==> config.mk <==
export PLATFORM = asap7
export DESIGN_NAME = stream_demultiplexer
export DESIGN_NICKNAME = d
export VERILOG_FILES = /design/src/rtl/demux_pkg.sv /design/src/rtl/demux_channel_slot.sv /design/src/rtl/stream_demultiplexer.sv
export SDC_FILE = /design/constraint.sdc
export NUM_CORES = 1
export LEC_CHECK = 0
export BUFFER_PORTS_ARGS = -buffer_cell BUFx2_ASAP7_75t_R
export CORE_MARGIN = 3
export CORE_UTILIZATION = 47
export CORNER = WC
export CTS_CLUSTER_DIAMETER = 30
export DETAILED_ROUTE_END_ITERATION = 10
export HOLD_SLACK_MARGIN = 12.0
export PLACE_DENSITY = 0.83
export SLEW_MARGIN = 20
export SYNTH_ARGS = -nofsm -noshare
export SYNTH_HDL_FRONTEND = slang
export SYNTH_SLANG_ARGS = --single-unit
==> constraint.sdc <==
# times in ps, capacitances in fF
create_clock -name clk -period 1180 [get_ports clk]
set_input_delay 118 -clock clk [delete_from_list [all_inputs] [get_ports clk]]
set_output_delay 118 -clock clk [all_outputs]
set_load 2 [all_outputs]
==> src/rtl/demux_pkg.sv <==
// demux_pkg: shared channel-count helper and slot record for the stream demultiplexer
package demux_pkg;

    localparam int DEFAULT_WIDTH = 16;

    typedef struct packed {
        logic                     valid;
        logic [DEFAULT_WIDTH-1:0] data;
    } slot_t;

    function automatic int num_channels(input int select_width);
        return 2 ** select_width;
    endfunction

endpackage

==> src/rtl/demux_channel_slot.sv <==
// demux_channel_slot: one-entry output register for a single demultiplexer channel
module demux_channel_slot #(
    parameter int WIDTH = 16
) (
    input  logic             clk,
    input  logic             reset,
    input  logic             load,
    input  logic [WIDTH-1:0] data_in,
    input  logic             out_ready,
    output logic             out_valid,
    output logic [WIDTH-1:0] data_out,
    output logic             free
);

    typedef struct packed {
        logic             valid;
        logic [WIDTH-1:0] data;
    } slot_t;

    slot_t q;

    // load wins over drain so a simultaneous drain+load keeps the slot full with the new word
    always_ff @(posedge clk) begin
        if (reset) q <= '0;
        else if (load) q <= '{valid: 1'b1, data: data_in};
        else if (out_ready) q.valid <= 1'b0;
    end

    assign free      = !q.valid || out_ready;
    assign out_valid = q.valid;
    assign data_out  = q.valid ? q.data : '0;

endmodule

==> src/rtl/stream_demultiplexer.sv <==
// stream_demultiplexer: routes a valid/ready stream to one or all registered output channels
module stream_demultiplexer
    import demux_pkg::*;
#(
    parameter int  WIDTH        = DEFAULT_WIDTH,
    parameter int  SELECT_WIDTH = 2,
    localparam int N            = num_channels(SELECT_WIDTH)
) (
    input  logic                    clk,
    input  logic                    reset,
    input  logic                    in_valid,
    output logic                    in_ready,
    input  logic [WIDTH-1:0]        data_in,
    input  logic [SELECT_WIDTH-1:0] index,
    input  logic                    broadcast,
    output logic [N-1:0]            out_valid,
    input  logic [N-1:0]            out_ready,
    output logic [WIDTH-1:0]        data_out [N]
);

    logic [N-1:0] target;
    logic [N-1:0] free;
    logic [N-1:0] load;

    // every targeted channel must be able to take the word, so broadcast is all-or-nothing
    assign in_ready = &(free | ~target);

    for (genvar i = 0; i < N; i++) begin : g_ch
        assign target[i] = broadcast || (index == SELECT_WIDTH'(i));
        assign load[i]   = in_valid && in_ready && target[i];
        demux_channel_slot #(.WIDTH(WIDTH)) u_slot (
            .clk       (clk),
            .reset     (reset),
            .load      (load[i]),
            .data_in   (data_in),
            .out_ready (out_ready[i]),
            .out_valid (out_valid[i]),
            .data_out  (data_out[i]),
            .free      (free[i])
        );
    end

endmodule

==> impl_metrics.env, run 1 <==
export IMPL_overflow=0
export IMPL_post_cts_resized=0
export IMPL_wl_m4_microns=190
export IMPL_syn_nets=393
export IMPL_grt_max_degree=33
export IMPL_grt_first_pass_wirelength_microns=1910
export IMPL_power_density_nw_per_um2=2250
export IMPL_holdPathStages=3
export IMPL_n_fill_cell=547
export IMPL_cts_buffer_depth=2
export IMPL_reg2regPathDepth=7
export IMPL_drive_above_1_share_pct=34.6
export IMPL_start_util_pct=49.1
export IMPL_io_pins=95
export IMPL_p_comb_share_pct=19.4
export IMPL_htreeDepth=3
export IMPL_postCtsSetupBuffers=0
export IMPL_sw_frac_of_total_pct=29.4
export IMPL_hold_viol=0
export IMPL_fp_dieH_microns=16.7
export IMPL_wl_m2_microns=465
export IMPL_yosysWarnings=1
export IMPL_p_total_uw=133
export IMPL_rsz0062_at_grt="no"
export IMPL_regArea_sq_um=19.8
export IMPL_p_leak_nw=688
export IMPL_detail_route_first_pass_iterations=4
export IMPL_syn_inst=367
export IMPL_antenna_left=0
export IMPL_nets=455
export IMPL_fin_crit_sh_pct=57.6
export IMPL_outcome="complete, no violations"
export IMPL_finalMaxSlewViolations=0
export IMPL_cpPeakStageDelay_ps=160
export IMPL_vias=3581
export IMPL_root_buffer="BUFx2"
export IMPL_drv_cap=0
export IMPL_fin_worst_skew_ps=8.66
export IMPL_fin_tns_setup_ps=0
export IMPL_worst_path_max_delay_cell="BUFx2"
export IMPL_coreArea_sq_um=109
export IMPL_max_freq_mhz=1470
export IMPL_die_area_sq_um=277
export IMPL_netlist_area_sq_um=53.4
export IMPL_hpwl_microns=981
export IMPL_worstSetupEndpointType="register"
export IMPL_clockPowerShare_pct=32.4
export IMPL_period_needed_ps=679
export IMPL_numCtsBuffers=9
export IMPL_hold_buffers=0
export IMPL_crit_type="register to register"
export IMPL_antenna_cells=0
export IMPL_ys_types=22
export IMPL_area_growth_pct=11.0
export IMPL_top_layer="M5"
export IMPL_dpl_cell_area_sq_um=56.5
export IMPL_syn_area_per_cell_sq_um=0.145
export IMPL_hp_class="primary input to register"
export IMPL_wl_per_cell_microns=2.53
export IMPL_finalSetupViolations=0
export IMPL_grt_usage_pct=5.41
export IMPL_worst_slew_pin_slew_ps=244
export IMPL_power_frac_seq_pct=48.2
export IMPL_ys_ff_latch=68
export IMPL_num_rows=38
export IMPL_path_cells="BUFx2 > OR2x6 > INVx1 > AO222x2 > NOR2x1 > BUFx2 > AOI221x1"
export IMPL_initialDrtViolationCount=64
export IMPL_clk_pin_slew_worst_paths_ps=55
export IMPL_gp_congestion=0.537
export IMPL_drt_vias_per_instance=7.04
export IMPL_finalInstanceArea_sq_um=59.2
export IMPL_cts_tree="built"
export IMPL_dp_cells=488
export IMPL_p_sw_uw=39.1
export IMPL_start_kind="register"
export IMPL_drc=0
export IMPL_first_global_vias=3240
export IMPL_fp_dieW_microns=16.7
export IMPL_max_vdd_ir_drop_v=0.00106
export IMPL_wl_m3_microns=559
export IMPL_multiInputGateArea_sq_um=25.8
export IMPL_seq_area_frac_synth_pct=37.2
export IMPL_clkSinkCount=68
export IMPL_cp_arrival_ps=766
export IMPL_io_buffers=94
export IMPL_clock_latency_ps=96
export IMPL_crit_required_ps=1267
export IMPL_slew_headroom_pct=23.7
export IMPL_p_int_uw=93.3
export IMPL_wl_microns=1290
export IMPL_stdcell_count=509
export IMPL_crit_top_cell="BUFx2"
export IMPL_worstPathMaxFanout=32
-- final cells by class --
type                    count  area share [%]
clock buffers              12            2.93
clock inverters             3           0.443
inverters                  26            2.02
multi-input cells         217            43.6
flip-flops and latches     68            33.5
well taps                  76            3.74
repair buffers            107            13.7
-- registers in the layout (all words and copies together), names as in the netlist --
register,flops
g_ch.u_slot.q,64
g_ch.u_slot.out_valid,4
-- cell usage in the layout (no fill, tap or decap), types with 3 or more instances in the layout --
| cell type | instances |
|---|---|
| AO21x1 | 17 |
| AOI21x1 | 5 |
| AOI221x1 | 48 |
| BUFx2 | 109 |
| BUFx4f | 4 |
| DFFHQNx1 | 68 |
| INVx1 | 24 |
| INVx3 | 4 |
| NOR2x1 | 114 |
| OA211x2 | 16 |
| OA21x2 | 3 |
| OAI21x1 | 3 |
| OR2x6 | 3 |
| OR3x1 | 3 |
-- synth_stat cells --
cell	number	share of area, %
INVx3	2	0.27
BUFx3	1	0.16
AO21x1	17	2.8
AOI221x1	48	18
NAND2x2	1	0.27
BUFx6f	22	6.0
INVx1	24	2.0
OA222x2	1	0.33
NOR2x1	114	19
AOI21x1	5	1.1
OR2x6	3	0.98
AO222x2	1	0.33
OA211x2	16	3.5
OR3x1	3	0.49
OR2x2	1	0.16
BUFx12f	4	2.0
BUFx4f	1	0.22
AND4x1	1	0.19
OAI21x1	3	0.66
OA21x2	3	0.57
DFFHQNx1	68	37
BUFx2	28	3.8
-- critical path, delay by kind of cell, from the launching register on --
| family | cells | cell delay (ps) |
|---|---|---|
| AOI/OAI and AO/OA | 2 | 128 |
| buffers and inverters | 3 | 261 |
| and+or+nand+nor | 2 | 183 |
| DFF | 1 | 83 |
-- stage by stage --
stage	worst slack, ps	hold WS [ps]	utilization (%)
after detailed placement	486	90.6	52.0
final	501	54.1	54.5
after global routing	477	47.0	54.5
after floorplan	722	87.8	-
after global placement	507	91.5	52.0
after CTS	502	53.0	53.8
-- power by group through the flow --
stage	clock [mW]	sequential [mW]	combinational (mW)
2_1_floorplan	0	0.0658	0.0247
3_3_place_gp	0	0.0664	0.0245
3_5_place_dp	0	0.0664	0.0250
4_1_cts	0.0432	0.0642	0.0251
5_1_grt	0.0450	0.0646	0.0272
6_report	0.0431	0.0642	0.0258
-- worst paths after layout --
check	end	slack (ps)	startpoint
hold reg to reg	g_ch[0].u_slot.q[9]	90	g_ch[0].u_slot.q[9]
setup reg to reg	g_ch[2].u_slot.q[13]	501	g_ch[3].u_slot.out_valid
hold / removal	g_ch[3].u_slot.out_valid	54	out_ready[3]
setup / recovery	g_ch[2].u_slot.q[13]	501	g_ch[3].u_slot.out_valid
-- logic make-up (layout without fill, tap and decap cells) --
family | Yosys count | in the layout | synth area share, %
buffers and inverters | 82 | 148 | 14.4
AOI/OAI and AO/OA | 94 | 94 | 27.6
and+or+nand+nor | 123 | 123 | 20.8
DFF | 68 | 68 | 37.2
-- per-layer routing --
layer	up-vias	track usage [%]
M2	1938	10.9
M7	-	0
M5	0	1.89
M3	223	9.63
M6	0	0
M4	58	4.21
M1	1362	-
Note: power is estimated with default switching activity, not from simulation.
==> run 2, diff against run 1 <==
--- a/config.mk
+++ b/config.mk
@@ -12,7 +12,7 @@
 export CTS_CLUSTER_DIAMETER = 30
 export DETAILED_ROUTE_END_ITERATION = 10
 export HOLD_SLACK_MARGIN = 12.0
-export PLACE_DENSITY = 0.83
+export PLACE_DENSITY = 0.86
 export SLEW_MARGIN = 20
 export SYNTH_ARGS = -nofsm -noshare
 export SYNTH_HDL_FRONTEND = slang
==> constraint.sdc (replaced) <==
# times in ps, capacitances in fF
create_clock -name clk -period 610 [get_ports clk]
set_input_delay 61 -clock clk [delete_from_list [all_inputs] [get_ports clk]]
set_output_delay 61 -clock clk [all_outputs]
set_load 2 [all_outputs]
==> run 2 against run 1 <==
Combinational power is 96% higher; non-clock buffer count is 18 higher; clock skew is 1.1 ps higher; worst hold slack worse by 40 ps; flip-flop and latch count stayed put; setup slack worse by 370 ps; clock-buffer cell count is 2 higher; power is 80% higher; via count is 1.3% higher; sequential share of layout area is 0.39 points lower; critical path type is now primary input to primary output; largest cell class unchanged; largest power group unchanged.
==> impl_metrics.env, run 2 (same netlist as run 1, synthesis figures left out) <==
export IMPL_grt_max_degree=35
export IMPL_path_depth=6
export IMPL_p_leak_nw=690
export IMPL_gp_congestion=0.525
export IMPL_p_sw_uw=71.0
export IMPL_root_buffer="BUFx2"
export IMPL_io_buffers=94
export IMPL_coreArea_sq_um=109
export IMPL_rsz0062_at_grt="no"
export IMPL_largest_reg_flops=64
export IMPL_initialDrtViolationCount=65
export IMPL_worstPathMaxFanout=18
export IMPL_clockPowerShare_pct=27.1
export IMPL_wl_m4_microns=191
export IMPL_fp_dieH_microns=16.7
export IMPL_slew_headroom_pct=26.3
export IMPL_clkSinkCount=68
export IMPL_wl_per_cell_microns=2.44
export IMPL_sw_frac_of_total_pct=29.7
export IMPL_cts_tree="built"
export IMPL_antenna_left=0
export IMPL_fin_worst_skew_ps=9.77
export IMPL_power_frac_seq_pct=51.8
export IMPL_drv_cap=0
export IMPL_finalSetupViolations=0
export IMPL_cpLargestDelayFamily="compound AO/OA/AOI/OAI gates"
export IMPL_layout_commonest_cell="BUFx2"
export IMPL_worstSetupEndpointType="primary output"
export IMPL_p_int_uw=168
export IMPL_grt_usage_pct=5.35
export IMPL_hp_class="primary input to register"
export IMPL_final_cell_mix="BUFx2, NOR2x1, DFFHQNx1"
export IMPL_drt_vias_per_instance=6.90
export IMPL_critPathBufInv=3
export IMPL_dpl_cell_area_sq_um=56.5
export IMPL_crit_type="primary input to primary output"
export IMPL_first_global_vias=3254
export IMPL_io_pins=95
export IMPL_reg2regPathDepth=6
export IMPL_clock_latency_ps=96
export IMPL_die_area_sq_um=277
export IMPL_start_util_pct=49.1
export IMPL_p_total_uw=240
export IMPL_drive_above_1_share_pct=37.1
export IMPL_wl_microns=1290
export IMPL_hold_viol=0
export IMPL_period_needed_ps=484
export IMPL_largest_register="g_ch.u_slot.q"
export IMPL_vias=3627
export IMPL_finalMaxSlewViolations=0
export IMPL_holdPathStages=3
export IMPL_finalInstanceArea_sq_um=59.9
export IMPL_overflow=0
export IMPL_hpwl_microns=1000
export IMPL_clk_pin_slew_worst_paths_ps=51
export IMPL_worst_path_max_delay_cell="OA222x2"
export IMPL_crit_required_ps=549
export IMPL_layout_setup_ws_ps=126
export IMPL_start_kind="primary input"
export IMPL_fin_crit_sh_pct=79.3
export IMPL_antenna_cells=0
export IMPL_numCtsBuffers=9
export IMPL_fp_dieW_microns=16.7
export IMPL_max_vdd_ir_drop_v=0.00174
export IMPL_cp_arrival_ps=423
export IMPL_detail_route_first_pass_iterations=2
export IMPL_nets=473
export IMPL_outcome="complete, no violations"
export IMPL_fin_tns_setup_ps=0
export IMPL_worst_slew_pin_slew_ps=236
export IMPL_post_cts_resized=0
export IMPL_cpPeakStageDelay_ps=130
export IMPL_area_growth_pct=12.3
export IMPL_p_comb_share_pct=21.1
export IMPL_power_density_nw_per_um2=4000
export IMPL_num_rows=38
export IMPL_grt_first_pass_wirelength_microns=1870
export IMPL_dp_worst_setup_slack_ps=121
export IMPL_wl_m3_microns=571
export IMPL_wl_m2_microns=468
export IMPL_drc=0
export IMPL_max_freq_mhz=2070
export IMPL_cts_buffer_depth=2
export IMPL_htreeDepth=3
export IMPL_path_cells="BUFx2 > INVx3 > OA21x2 > OA222x2 > OA21x2 > BUFx2"
-- run 2: cell types whose count changed in the layout (fill, tap and decap cells not counted), sizes merged --
cell / before / now
BUF: 119 / 139
INV: 29 / 26
-- run 2: power groups by stage --
stage          registers [mW]  clock network [mW]  logic, mW
5_1_grt                 0.125              0.0678     0.0533
3_5_place_dp            0.128                   0     0.0478
6_report                0.124              0.0650     0.0505
4_1_cts                 0.124              0.0648     0.0484
2_1_floorplan           0.127                   0     0.0474
3_3_place_gp            0.128                   0     0.0469
-- run 2: final cells by class --
class	count	area, sq um
well taps	76	2.22
clock buffers	14	1.46
repair buffers	125	9.37
inverters	26	1.20
fillers	546	48.7
multi-input cells	217	25.8
flip-flops and latches	68	19.8
-- run 2: through the flow --
step           util, %  instances  hold slack (ps)
2_1_floorplan        -        367             79.4
3_3_place_gp      52.1        489             91.3
3_5_place_dp      52.1        489             90.4
4_1_cts           53.8        509             12.3
5_1_grt           55.2        526             12.0
6_report          55.2        526             14.3
-- run 2: what timing repair did --
item                                   in CTS  in global routing
hold buffers                                6                 11
setup buffers                               0                  0
endpoints found under the hold margin       7                 24
-- run 2: worst reg2reg max path, stage delays in order, from the launching register on --
cell      delay [ps]
DFFHQNx1          94
OR2x6             40
INVx1             11
AO222x2           72
NOR2x1            24
BUFx2            122
AOI221x1          69
-- run 2: layer usage --
layer / part of all wire (%) / up-vias / GRT usage [%]
M7: 0 / - / 0
M6: 0 / 0 / 0
M5: 4.3 / 0 / 1.59
M4: 15 / 49 / 3.84
M3: 44 / 247 / 9.62
M2: 36 / 1934 / 11.2
M1: - / 1397 / -
-- run 2: worst paths after layout --
path | slack [ps] | start | endpoint
worst max-delay path | 126 | broadcast | in_ready
worst min-delay path | 14 | data_in[4] | g_ch[0].u_slot.q[4]
worst max register to register | 169 | g_ch[3].u_slot.out_valid | g_ch[1].u_slot.q[10]
worst min register to register | 93 | g_ch[1].u_slot.q[9] | g_ch[1].u_slot.q[9]
==> run 3, diff against run 2 <==
==> constraint.sdc (replaced) <==
# times in ps, capacitances in fF
create_clock -name clk -period 437 [get_ports clk]
set_input_delay 43.7 -clock clk [delete_from_list [all_inputs] [get_ports clk]]
set_output_delay 43.7 -clock clk [all_outputs]
set_load 2 [all_outputs]
==> run 3 against run 2 <==
Clock power rose by 19%; first-iteration DRC count rose by 26%; highest routed layer unchanged; sequential share of layout area fell by 0.43 points; routed wire length rose by 1.6%; critical path depth fell by 3; die area did not move; sequential power rose by 40%; design area rose by 1.3%; via count rose by 2.5%.
==> impl_metrics.env, run 3 (same netlist as run 1, synthesis figures left out) <==
export IMPL_outcome="complete, no violations"
export IMPL_final_cell_mix="BUFx2, NOR2x1, DFFHQNx1"
export IMPL_clk_pin_slew_worst_paths_ps=55
export IMPL_worst_slew_pin_slew_ps=195
export IMPL_initialDrtViolationCount=82
export IMPL_worstSetupEndpointType="primary output"
export IMPL_rsz0062_at_grt="no"
export IMPL_overflow=0
export IMPL_fin_crit_sh_pct=93.8
export IMPL_start_kind="register"
export IMPL_wl_m2_microns=438
export IMPL_cts_buffer_depth=2
export IMPL_stdcell_count=543
export IMPL_antenna_cells=0
export IMPL_detail_route_first_pass_iterations=4
export IMPL_io_pins=95
export IMPL_cp_arrival_ps=366
export IMPL_finalSetupViolations=0
export IMPL_clock_latency_ps=98
export IMPL_gp_congestion=0.530
export IMPL_drive_above_1_share_pct=39.4
export IMPL_dp_worst_setup_slack_ps=48.9
export IMPL_nets=489
export IMPL_hp_class="primary input to register"
export IMPL_largest_register="g_ch.u_slot.q"
export IMPL_hpwl_microns=1000
export IMPL_hold_slack_ps=17.2
export IMPL_crit_type="register to primary output"
export IMPL_dpl_cell_area_sq_um=57.2
export IMPL_num_rows=38
export IMPL_grt_max_degree=54
export IMPL_first_global_vias=3436
export IMPL_antenna_left=0
export IMPL_p_leak_nw=698
export IMPL_area_growth_pct=13.7
export IMPL_clkSinkCount=68
export IMPL_max_vdd_ir_drop_v=0.00194
export IMPL_wl_m4_microns=203
export IMPL_wl_m3_microns=618
export IMPL_period_needed_ps=410
export IMPL_numCtsBuffers=9
export IMPL_coreArea_sq_um=109
export IMPL_io_buffers=94
export IMPL_root_buffer="BUFx2"
export IMPL_layout_commonest_cell="BUFx2"
export IMPL_power_density_nw_per_um2=5300
export IMPL_hold_viol=0
export IMPL_wl_per_cell_microns=2.41
export IMPL_htreeDepth=3
export IMPL_drt_vias_per_instance=6.84
export IMPL_die_area_sq_um=277
export IMPL_vias=3716
export IMPL_wl_microns=1310
export IMPL_largest_reg_flops=64
export IMPL_drv_cap=0
export IMPL_crit_required_ps=393
export IMPL_slew_headroom_pct=39.2
export IMPL_cts_tree="built"
export IMPL_worstPathMaxFanout=17
export IMPL_fp_dieW_microns=16.7
export IMPL_fin_worst_skew_ps=7.92
export IMPL_start_util_pct=49.1
export IMPL_dp_cells=496
export IMPL_finalMaxSlewViolations=0
export IMPL_max_freq_mhz=2440
export IMPL_finalInstanceArea_sq_um=60.7
export IMPL_fp_dieH_microns=16.7
export IMPL_rrSetupSlack_ps=47
export IMPL_grt_usage_pct=5.54
export IMPL_drc=0
export IMPL_grt_first_pass_wirelength_microns=1970
export IMPL_fin_tns_setup_ps=0
export IMPL_layout_setup_ws_ps=27.3
[run 3: final timing paths]
path	depth (start not counted)	endpoint	from
max	3	data_out[44]	g_ch[1].u_slot.out_valid
min	4	g_ch[2].u_slot.q[2]	data_in[2]
max reg2reg	6	g_ch[3].u_slot.q[7]	g_ch[1].u_slot.out_valid
min reg2reg	1	g_ch[0].u_slot.q[0]	g_ch[0].u_slot.q[0]
[run 3: per-stage QoR]
| step | util (%) | power [mW] |
|---|---|---|
| floorplan | - | 0.243 |
| detailed placement | 52.7 | 0.247 |
| finish | 55.9 | 0.322 |
| CTS | 55.3 | 0.321 |
| global route | 55.9 | 0.332 |
| global placement | 52.7 | 0.246 |
[run 3: what timing repair did]
item	4_1_cts	5_1_grt
hold buffers	24	7
endpoints found under the hold margin	68	15
resized for setup	0	2
endpoints found under the setup margin	0	6
setup buffers	0	1
[run 3: report_power, final]
group | internal (mW) | switching [mW]
clock | 0.0219 | 0.0552
combinational | 0.0297 | 0.0417
sequential | 0.162 | 0.0104
total | 0.214 | 0.107
[run 3: area by class of cell]
cell class	count	area [sq um]
Multi-Input combinational cell	217	25.8
Tap cell	76	2.22
Sequential cell	68	19.8
Fill cell	537	47.9
Clock inverter	6	0.496
Timing Repair Buffer	141	10.5
Inverter	26	1.20
Clock buffer	9	0.656
[run 3: worst max-delay path: stages (launching register included)]
cell      delay [ps]
DFFHQNx1          93
BUFx2             88
NOR2x1            41
BUFx2             43
[run 3: metal layers]
metal  part of all wire, %  up-vias  track usage [%]
M1                       -     1430                -
M2                      34     1986             10.6
M3                      47      247             10.8
M4                      16       53             4.45
M5                     3.4        0             1.24
M6                       0        0                0
M7                       0        -                0
